**config.mk**
```make
export PLATFORM = ihp-sg13g2
export DESIGN_NAME = fifo_wr_arbiter
export DESIGN_NICKNAME = d
export VERILOG_FILES = /design/src/rtl/fifo_wr_arbiter.sv
export SDC_FILE = /design/constraint.sdc
export NUM_CORES = 1
export LEC_CHECK = 0
export BUFFER_PORTS_ARGS = -buffer_cell sg13g2_buf_2
export CORE_AREA = 18 18 81 84
export CTS_CLUSTER_DIAMETER = 40
export DETAILED_ROUTE_END_ITERATION = 16
export DIE_AREA = 0 0 99 102
export PLACE_DENSITY_LB_ADDON = 0.3
export SLEW_MARGIN = 20
export SYNTH_ARGS = -nofsm -noshare
export SYNTH_HDL_FRONTEND = slang
export SYNTH_SLANG_ARGS = --single-unit
```
**constraint.sdc**
```tcl
create_clock -name clk -period 1.1 [get_ports clk]
set_input_delay 0.165 -clock clk [delete_from_list [all_inputs] [get_ports clk]]
set_output_delay 0.165 -clock clk [all_outputs]
set_load 0.03 [all_outputs]
```
**src/rtl/fifo_wr_arbiter.sv**
```systemverilog
// Round-robin, burst-locking arbiter feeding the write port of the async FIFO.
// Optional macro FIFO_ARB_BURST_LIMIT_EN caps each grant at MAX_BURST beats.
module fifo_wr_arbiter #(
  parameter int N_REQ     = 4,
  parameter int DW        = 8,
  parameter int MAX_BURST = 8
) (
  input  logic                     clk,
  input  logic                     rst,
  input  logic [N_REQ-1:0]         req,
  input  logic [N_REQ-1:0]         last,
  input  logic [N_REQ*DW-1:0]      wdata_in,
  input  logic                     full,
  input  logic                     almost_full,
  output logic [N_REQ-1:0]         gnt,
  output logic [N_REQ-1:0]         ack,
  output logic                     winc,
  output logic [DW-1:0]            wdata,
  output logic [$clog2(N_REQ)-1:0] owner,
  output logic                     busy
);

  localparam int OW = $clog2(N_REQ);

  typedef enum logic {IDLE = 1'b0, GRANT = 1'b1} state_t;

  state_t            state, state_nxt;
  logic [OW-1:0]     rr_ptr, rr_ptr_nxt;
  logic [OW-1:0]     owner_nxt;
  logic [N_REQ-1:0]  gnt_nxt;
  logic              busy_nxt;
  logic [OW-1:0]     hi_idx, lo_idx, winner;
  logic              hi_found;
  logic              grant_start;
  logic              beat;
  logic              rel;

  assign grant_start = (state == IDLE) && (|req) && !almost_full;
  assign beat        = (state == GRANT) && req[owner] && !full;

`ifdef FIFO_ARB_BURST_LIMIT_EN
  localparam int CW = $clog2(MAX_BURST + 1);

  logic [CW-1:0] beat_cnt;

  assign rel = beat && (last[owner] || (beat_cnt == CW'(MAX_BURST - 1)));

  // Beats accepted in the current grant; cleared while idle and on release.
  always_ff @(posedge clk or posedge rst) begin
    if (rst) begin
      beat_cnt <= '0;
    end else if ((state == IDLE) || rel) begin
      beat_cnt <= '0;
    end else if (beat) begin
      beat_cnt <= beat_cnt + CW'(1);
    end else begin
      beat_cnt <= beat_cnt;
    end
  end
`else
  assign rel = beat && last[owner];
`endif

  // Lowest requesting index at or above rr_ptr wins, otherwise wrap to the lowest below it.
  always_comb begin
    hi_found = 1'b0;
    hi_idx   = '0;
    lo_idx   = '0;
    for (int j = N_REQ - 1; j >= 0; j--) begin
      if (req[j] && (OW'(j) >= rr_ptr)) begin
        hi_found = 1'b1;
        hi_idx   = OW'(j);
      end else if (req[j]) begin
        lo_idx = OW'(j);
      end else begin
      end
    end
    winner = hi_found ? hi_idx : lo_idx;
  end

  always_ff @(posedge clk or posedge rst) begin
    if (rst) begin
      state  <= IDLE;
      gnt    <= '0;
      owner  <= '0;
      busy   <= 1'b0;
      rr_ptr <= '0;
    end else begin
      state  <= state_nxt;
      gnt    <= gnt_nxt;
      owner  <= owner_nxt;
      busy   <= busy_nxt;
      rr_ptr <= rr_ptr_nxt;
    end
  end

  always_comb begin
    state_nxt = state;
    case (state)
      IDLE:    state_nxt = grant_start ? GRANT : IDLE;
      GRANT:   state_nxt = rel ? IDLE : GRANT;
      default: state_nxt = IDLE;
    endcase
  end

  // Next values of the registered outputs, plus the combinational write-port strobes.
  always_comb begin
    gnt_nxt    = gnt;
    owner_nxt  = owner;
    busy_nxt   = busy;
    rr_ptr_nxt = rr_ptr;
    case (state)
      IDLE: begin
        if (grant_start) begin
          gnt_nxt   = {{(N_REQ-1){1'b0}}, 1'b1} << winner;
          owner_nxt = winner;
          busy_nxt  = 1'b1;
        end else begin
          gnt_nxt   = '0;
          owner_nxt = '0;
          busy_nxt  = 1'b0;
        end
      end
      GRANT: begin
        if (rel) begin
          gnt_nxt    = '0;
          owner_nxt  = '0;
          busy_nxt   = 1'b0;
          rr_ptr_nxt = (owner == OW'(N_REQ - 1)) ? '0 : owner + OW'(1);
        end else begin
          gnt_nxt    = gnt;
          owner_nxt  = owner;
          busy_nxt   = busy;
        end
      end
      default: begin
        gnt_nxt    = '0;
        owner_nxt  = '0;
        busy_nxt   = 1'b0;
        rr_ptr_nxt = '0;
      end
    endcase

    winc = beat;
    ack  = beat ? gnt : '0;
    if (|gnt) begin
      wdata = wdata_in[owner*DW +: DW];
    end else begin
      wdata = '0;
    end
  end

endmodule

```
==> impl_metrics.csv, run 1 <==
group,metric,value,unit
synthesis,synth-seq-cells,10,
setup_path,criticalPathCategory,"reg2out",
clock_tree,cts_tree,"built",
global_routing,grt_pass1_vias,943,
synthesis,ys_types,24,
floorplanning,initial_utilization,0.3633,
worst_hold_path,hold_depth,3,
setup_path,critical_path.endpoint_type,"output port",
synthesis,syn_nets,129,
power,leakage,125.2,nW
setup_path,start_kind,"register",
synthesis,synth-main-ff-cell,"dfrbpq_1",
timing,period_needed,1.166,ns
setup_path,reg2reg_to,"owner[1]",
timing,finClkSkew,0.006542,ns
route,vias_per_cell,5.276,
placed_design,dp_hpwl,3618,um
route,wirelength,4365,um
clock_tree,cts_sinks,10,
global_routing,overflow,0,
synthesis,yosysSeqAreaShare,0.3362,
run_status,failed_checks,"negative setup slack",
placed_design,place.gp.congestion,0.5755,
global_routing,gr-usage-metal3,0.09476,
timing,min_period_over_period,1.060,
global_routing,grt_usage,0.05987,
global_routing,gr-max-usage-layer,"Metal2",
setup_path,r2r_slack,-0.01,ns
route,drt_first_pass_iters,4,
floorplanning,pin_count,64,
timing,grt_setup_unrepaired,"true",
placed_design,io_buffer_count,63,
power,pwr_density_cell,1245,mW/mm2
final_layout,post-route-util,0.5729,
timing,hold_violations,0,
clock_tree,cts_buffer_depth,2,
final_layout,design_area,0.002297,mm2
global_routing,grtUsagemetal2,0.1500,
synthesis,ys_warn_count,1,
floorplanning,core,0.004010,mm2
power,power,2.859,mW
timing,fmax,0.8576,GHz
timing,setup_violations,15,
setup_path,crit_path_max_fanout,5,
floorplanning,n_tap_cell,0,
clock_tree,path_clk_slew,0.06,ns
route,route.detailed.drc,0,
run_status,status,"finished, violations left",
floorplanning,die_w,99,um
timing,slew_viol_final,0,
final_layout,final_cell_mix,"buf_2 (63), buf_1 (11), nor2b_2 (9), mux4_1 (9), inv_1 (8)",
clock_tree,clock_latency,0.17,ns
worst_hold_path,hold_path_class,"in2reg",
power,ir_worst_vdd,0.005500,V
synthesis,synth_area,0.001457,mm2
route,ant_nets,0,
floorplanning,rows,17,
setup_path,worst_ep_required_time,0.94,ns
clock_tree,clk_root_buffer_cell,"buf_2",
global_routing,metal4_usage,0,
global_routing,grt_max_degree,9,
final_layout,mostFrequentLayoutCell,"buf_2",
placed_design,place_area,0.002116,mm2
synthesis,syn_avg_cell_area,17.14,um2
floorplanning,die-area,0.01010,mm2
worst_hold_path,holdPathEnd,"state",
timing,max_slew_margin,0.8750,
setup_path,reg2regPathDepth,6,
route,wl_per_cell,26.78,um
global_routing,grt_pass1_wl,6494,um
route,num_vias,860,
setup_path,rr_startpoint,"owner[1]",
final_layout,diodes,0,
timing,worst_slew_pin_slew,0.3135,ns
clock_tree,htreeDepth,1,
worst_hold_path,min_from,"almost_full",
final_layout,fin_nets,208,
clock_tree,cts_made_buffers,3,
global_routing,antenna_found_initial,0,
synthesis,syn_inst,85,
setup_path,critical_path_arrival,1.00,ns
timing,drv_fanout,0,
final_layout,area_delta_synth_final,57.66,%
final_layout,drive_gt1_frac,0.5337,
route,dr.first_iter.drc_count,60,
floorplanning,die_h,102,um
run,maxCapViolCount,0,
timing,setup_ws,-0.06601,ns
-- final cells by class --
class | count | area [um2]
Timing Repair Buffer | 77 | 772.9
Clock buffer | 4 | 34.47
Inverter | 8 | 43.55
Sequential cell | 10 | 495.3
Fill cell | 223 | 1713
Multi-Input combinational cell | 64 | 950.7
-- synthesized netlist by cell type (3+ instances only) --
library cell | instances | share of area
nor2b_1 | 11 | 0.068
dfrbpq_1 | 10 | 0.34
mux4_1 | 9 | 0.24
inv_1 | 8 | 0.030
o21ai_1 | 7 | 0.044
and2_1 | 5 | 0.031
nand2_1 | 4 | 0.020
nor3_1 | 4 | 0.025
a21o_1 | 3 | 0.026
and3_1 | 3 | 0.026
or2_1 | 3 | 0.019
-- cells by family (layout without fill, tap and decap cells) --
logic type | after synthesis | count (layout) | synth area share
AO/OA/AOI/OAI | 14 | 14 | 0.1021
XOR/XNOR | 1 | 1 | 0.009963
buffers and inverters | 11 | 89 | 0.04732
flip-flops | 10 | 10 | 0.3362
multiplexers | 11 | 11 | 0.2603
AND/OR/NAND/NOR | 38 | 38 | 0.2441
-- what timing repair did --
action | in CTS | in global routing
gates resized for setup | 13 | 5
setup buffers | 5 | 2
gates cloned | 0 | 0
pin swaps | 6 | 7
hold buffers | 0 | 0
setup endpoints to repair | 13 | 22
-- worst max-delay path: stages, from the launching register on --
cell,delay [ns]
dfrbpq_2,0.22
mux2_1,0.17
and3_1,0.09
or2_1,0.16
and2_1,0.12
buf_8,0.09
-- how the worst max path moves through the flow --
stage	start	endpoint	slack, ns	depth (start not counted)
CTS	owner[1]	ack[2]	-0.06	5
finish	owner[1]	ack[2]	-0.07	5
global route	owner[1]	ack[2]	-0.14	5
floorplan	owner[1]	busy	0.002	5
global placement	owner[1]	owner[0]	0.04	5
detailed placement	owner[1]	rr_ptr[0]	0.03	6
-- registers in the layout, summed over array words and instances, names as in the netlist --
register,count
rr_ptr,2
gnt,4
state,1
busy,1
owner,2
-- power by group --
part           total [mW]  switching, mW  internal (mW)
clock               0.142         0.0775         0.0644
combinational        1.89          0.930          0.957
sequential          0.830          0.106          0.724
-- per-layer routing --
metal / part of all wire / wire, um / up-vias
Metal2: 0.54 / 2364 / 368
Metal3: 0.45 / 1946 / 13
Metal4: 0.013 / 55 / 0
Metal5: 0 / 0 / -
Metal1: - / - / 479
-- stage by stage --
stage                     worst slack, ns  setup TNS (ns)  std cells  hold slack (ns)
final                            -0.06601         -0.3367        163           0.2348
after global routing              -0.1373          -1.829        163           0.2338
after CTS                        -0.05897         -0.4306        161           0.2340
after detailed placement          0.03197               0        152           0.3077
after global placement            0.03779               0        152           0.3023
after floorplan                  0.002027               0         85           0.2725
(Power assumes the default switching activity.)
==> run 2: changes to the inputs <==
ABC_AREA = 1   (was not set)
CORE_AREA = not set   (was 18 18 81 84)
CORE_UTILIZATION = 40   (was not set)
CTS_CLUSTER_SIZE = 7   (was not set)
DIE_AREA = not set   (was 0 0 99 102)
GPL_ROUTABILITY_DRIVEN = 0   (was not set)
==> impl_metrics.csv, run 2 <==
group,metric,value,unit
run_status,status,"finished, final reports clean",
final_layout,diodes,0,
floorplanning,pin_count,64,
floorplanning,die-area,0.01013,mm2
synthesis,synth.area.top_cells,"dfrbpq_1 (28%), nand2_1 (9.7%), a21oi_1 (9.5%)",
global_routing,antenna_found_initial,0,
setup_path,start_kind,"register",
final_layout,reg_top3,"gnt x4, owner x2, rr_ptr x2",
timing,worst_slew_pin_slew,0.1847,ns
clock_tree,cts_tree,"built",
worst_hold_path,hold_path_class,"in2reg",
synthesis,yosysSeqAreaShare,0.2842,
final_layout,area_delta_synth_final,50.63,%
route,highest_layer,"Metal4",
placed_design,pre_cts_ws,0.05585,ns
timing,hold_violations,0,
timing,drv_fanout,0,
final_layout,final_cell_mix,"buf_2 (68), nand2_1 (21), nand3_1 (18), inv_1 (18), nand2b_1 (18)",
clock_tree,clk_root_buffer_cell,"buf_2",
power,ir_worst_vdd,0.008310,V
route,wl_per_cell,22.01,um
setup_path,crit_path_max_fanout,5,
floorplanning,die_w,100.6,um
setup_path,criticalPathCategory,"reg2out",
route,route.detailed.drc,0,
synthesis,synth_top_area_cell,"dfrbpq_1",
synthesis,synth-simple-area-share,0.3989,
route,ant_nets,0,
synthesis,syn_nets,194,
synthesis,ys_types,22,
route,num_vias,1199,
route,wirelength,5150,um
route,dr.first_iter.drc_count,47,
run,maxCapViolCount,0,
final_layout,fin_nets,279,
synthesis,muxShareOfSynthArea,0,
placed_design,dp.cells,219,
floorplanning,initial_utilization,0.4366,
clock_tree,clock_latency,0.16,ns
clock_tree,path_clk_slew,0.06,ns
final_layout,max_flop_register,"gnt",
synthesis,syn_avg_cell_area,11.49,um2
final_layout,mostFrequentLayoutCell,"buf_2",
clock_tree,cts_made_buffers,3,
route,drt_first_pass_iters,4,
power,leakage,100.6,nW
clock_tree,cts_sinks,10,
timing,fmax,0.9289,GHz
timing,slew_viol_final,0,
timing,hold_slack,0.2770,ns
floorplanning,core,0.003948,mm2
route,metal4_length,76,um
route,metal2_length,2993,um
placed_design,dp_hpwl,4172,um
synthesis,synth_comb_area_leader,"simple AND/OR/NAND/NOR gates",
setup_path,worst_ep_required_time,0.94,ns
synthesis,synth-seq-cells,10,
synthesis,netlist.area_leader.share,0.2842,
floorplanning,die_h,100.6,um
clock_tree,cts_buffer_depth,2,
placed_design,place_area,0.002295,mm2
synthesis,yosysMostFrequentCell,"nand2_1",
final_layout,drive_gt1_frac,0.4402,
synthesis,ys_warn_count,1,
global_routing,grt_max_degree,9,
timing,setup_ws,0.02351,ns
final_layout,largest_register_ffs,4,
global_routing,grt_pass1_vias,1237,
power,pwr_density_cell,1032,mW/mm2
setup_path,critical_path.endpoint_type,"output port",
route,wl_metal3,2080,um
synthesis,synth-main-ff-cell,"dfrbpq_1",
timing,min_period_over_period,0.9786,
timing,finClkSkew,0.006722,ns
synthesis,synth_area,0.001724,mm2
route,vias_per_cell,5.124,
synthesis,synth_xor_area_frac,0.008421,
floorplanning,n_tap_cell,0,
synthesis,synth_common_cells,"nand2_1 (23), inv_1 (19), a21oi_1 (18), nand2b_1 (18), nand3_1 (18)",
timing,grt_setup_unrepaired,"true",
global_routing,grt_pass1_wl,7747,um
final_layout,stdcell_count,234,
placed_design,io_buffer_count,63,
power,power,2.679,mW
final_layout,design_area,0.002596,mm2
synthesis,synth-compound-area-share,0.1716,
timing,period_needed,1.076,ns
timing,max_slew_margin,0.9263,
timing,setup_violations,0,
global_routing,overflow,0,
setup_path,critical_path_arrival,0.91,ns
final_layout,fill_cells,231,
global_routing,grt_usage,0.06950,
floorplanning,rows,16,
clock_tree,htreeDepth,1,
synthesis,syn_inst,150,
[run 2: cell types whose count changed in the layout (fill, tap and decap cells not counted), moves of 5 or more]
cell / delta
mux4_1: -9
a21oi_1: +8
inv_1: +10
nand2b_1: +17
a21oi_2: +9
nand2_1: +18
o21ai_1: +6
nand3_1: +17
nor2_1: +7
buf_2: +5
nor2b_2: -5
[run 2: cell type report]
cell class	count	area, um2	share of cell area
sequential	10	493.5	0.1901
clock buffer	4	34.47	0.01328
timing repair buffer	86	852.8	0.3284
multi-input combinational	112	1060	0.4081
inverter	22	156.0	0.06010
[run 2: metal layers]
metal | vias up | track usage
Metal3 | 10 | 0.1002
Metal2 | 533 | 0.1890
Metal1 | 656 | -
Metal5 | - | 0
Metal4 | 0 | 0
[run 2: path summary, 6_finish.rpt]
| path | startpoint | slack [ns] | end | depth (start not counted) |
|---|---|---|---|---|
| worst max register to register | owner[0] | 0.03 | gnt[3] | 8 |
| worst min register to register | busy | 0.31 | busy | 2 |
| max in group asynchronous | rst | 0.58 | rr_ptr[0] | 3 |
| min in group asynchronous | rst | 0.35 | owner[0] | 2 |
| worst min-delay path | almost_full | 0.28 | owner[0] | 5 |
| worst max-delay path | owner[1] | 0.02 | winc | 5 |
[run 2: cells by family (layout without fill, tap and decap cells)]
| group | count (synthesis) | in the layout |
|---|---|---|
| AND/OR/NAND/NOR | 79 | 79 |
| AO/OA/AOI/OAI | 32 | 32 |
| buffers and inverters | 28 | 112 |
| flip-flops | 10 | 10 |
| XOR/XNOR | 1 | 1 |
[run 2: what timing repair did]
action	CTS	global route
hold buffers	0	0
setup buffers	4	7
pin swaps	0	8
gates resized for setup	7	32
gates cloned	0	0
endpoints found under the setup margin	12	20
[run 2: worst max-delay path, cell delays in order, from the launching register on]
cell      delay [ns]
dfrbpq_2        0.25
nand2_1         0.07
nand3_1         0.05
nor2b_2         0.14
buf_1           0.12
buf_2           0.13
[run 2: where the power goes]
part	internal [mW]	switching, mW
combinational	0.696	1.03
clock	0.0643	0.0719
sequential	0.705	0.116
[run 2: through the flow]
stage | setup TNS, ns | utilization
2_1_floorplan | -0.2294 | -
3_3_place_gp | 0 | 0.5813
3_5_place_dp | 0 | 0.5813
4_1_cts | -0.0008336 | 0.6016
5_1_grt | -0.8058 | 0.6576
6_report | 0 | 0.6576
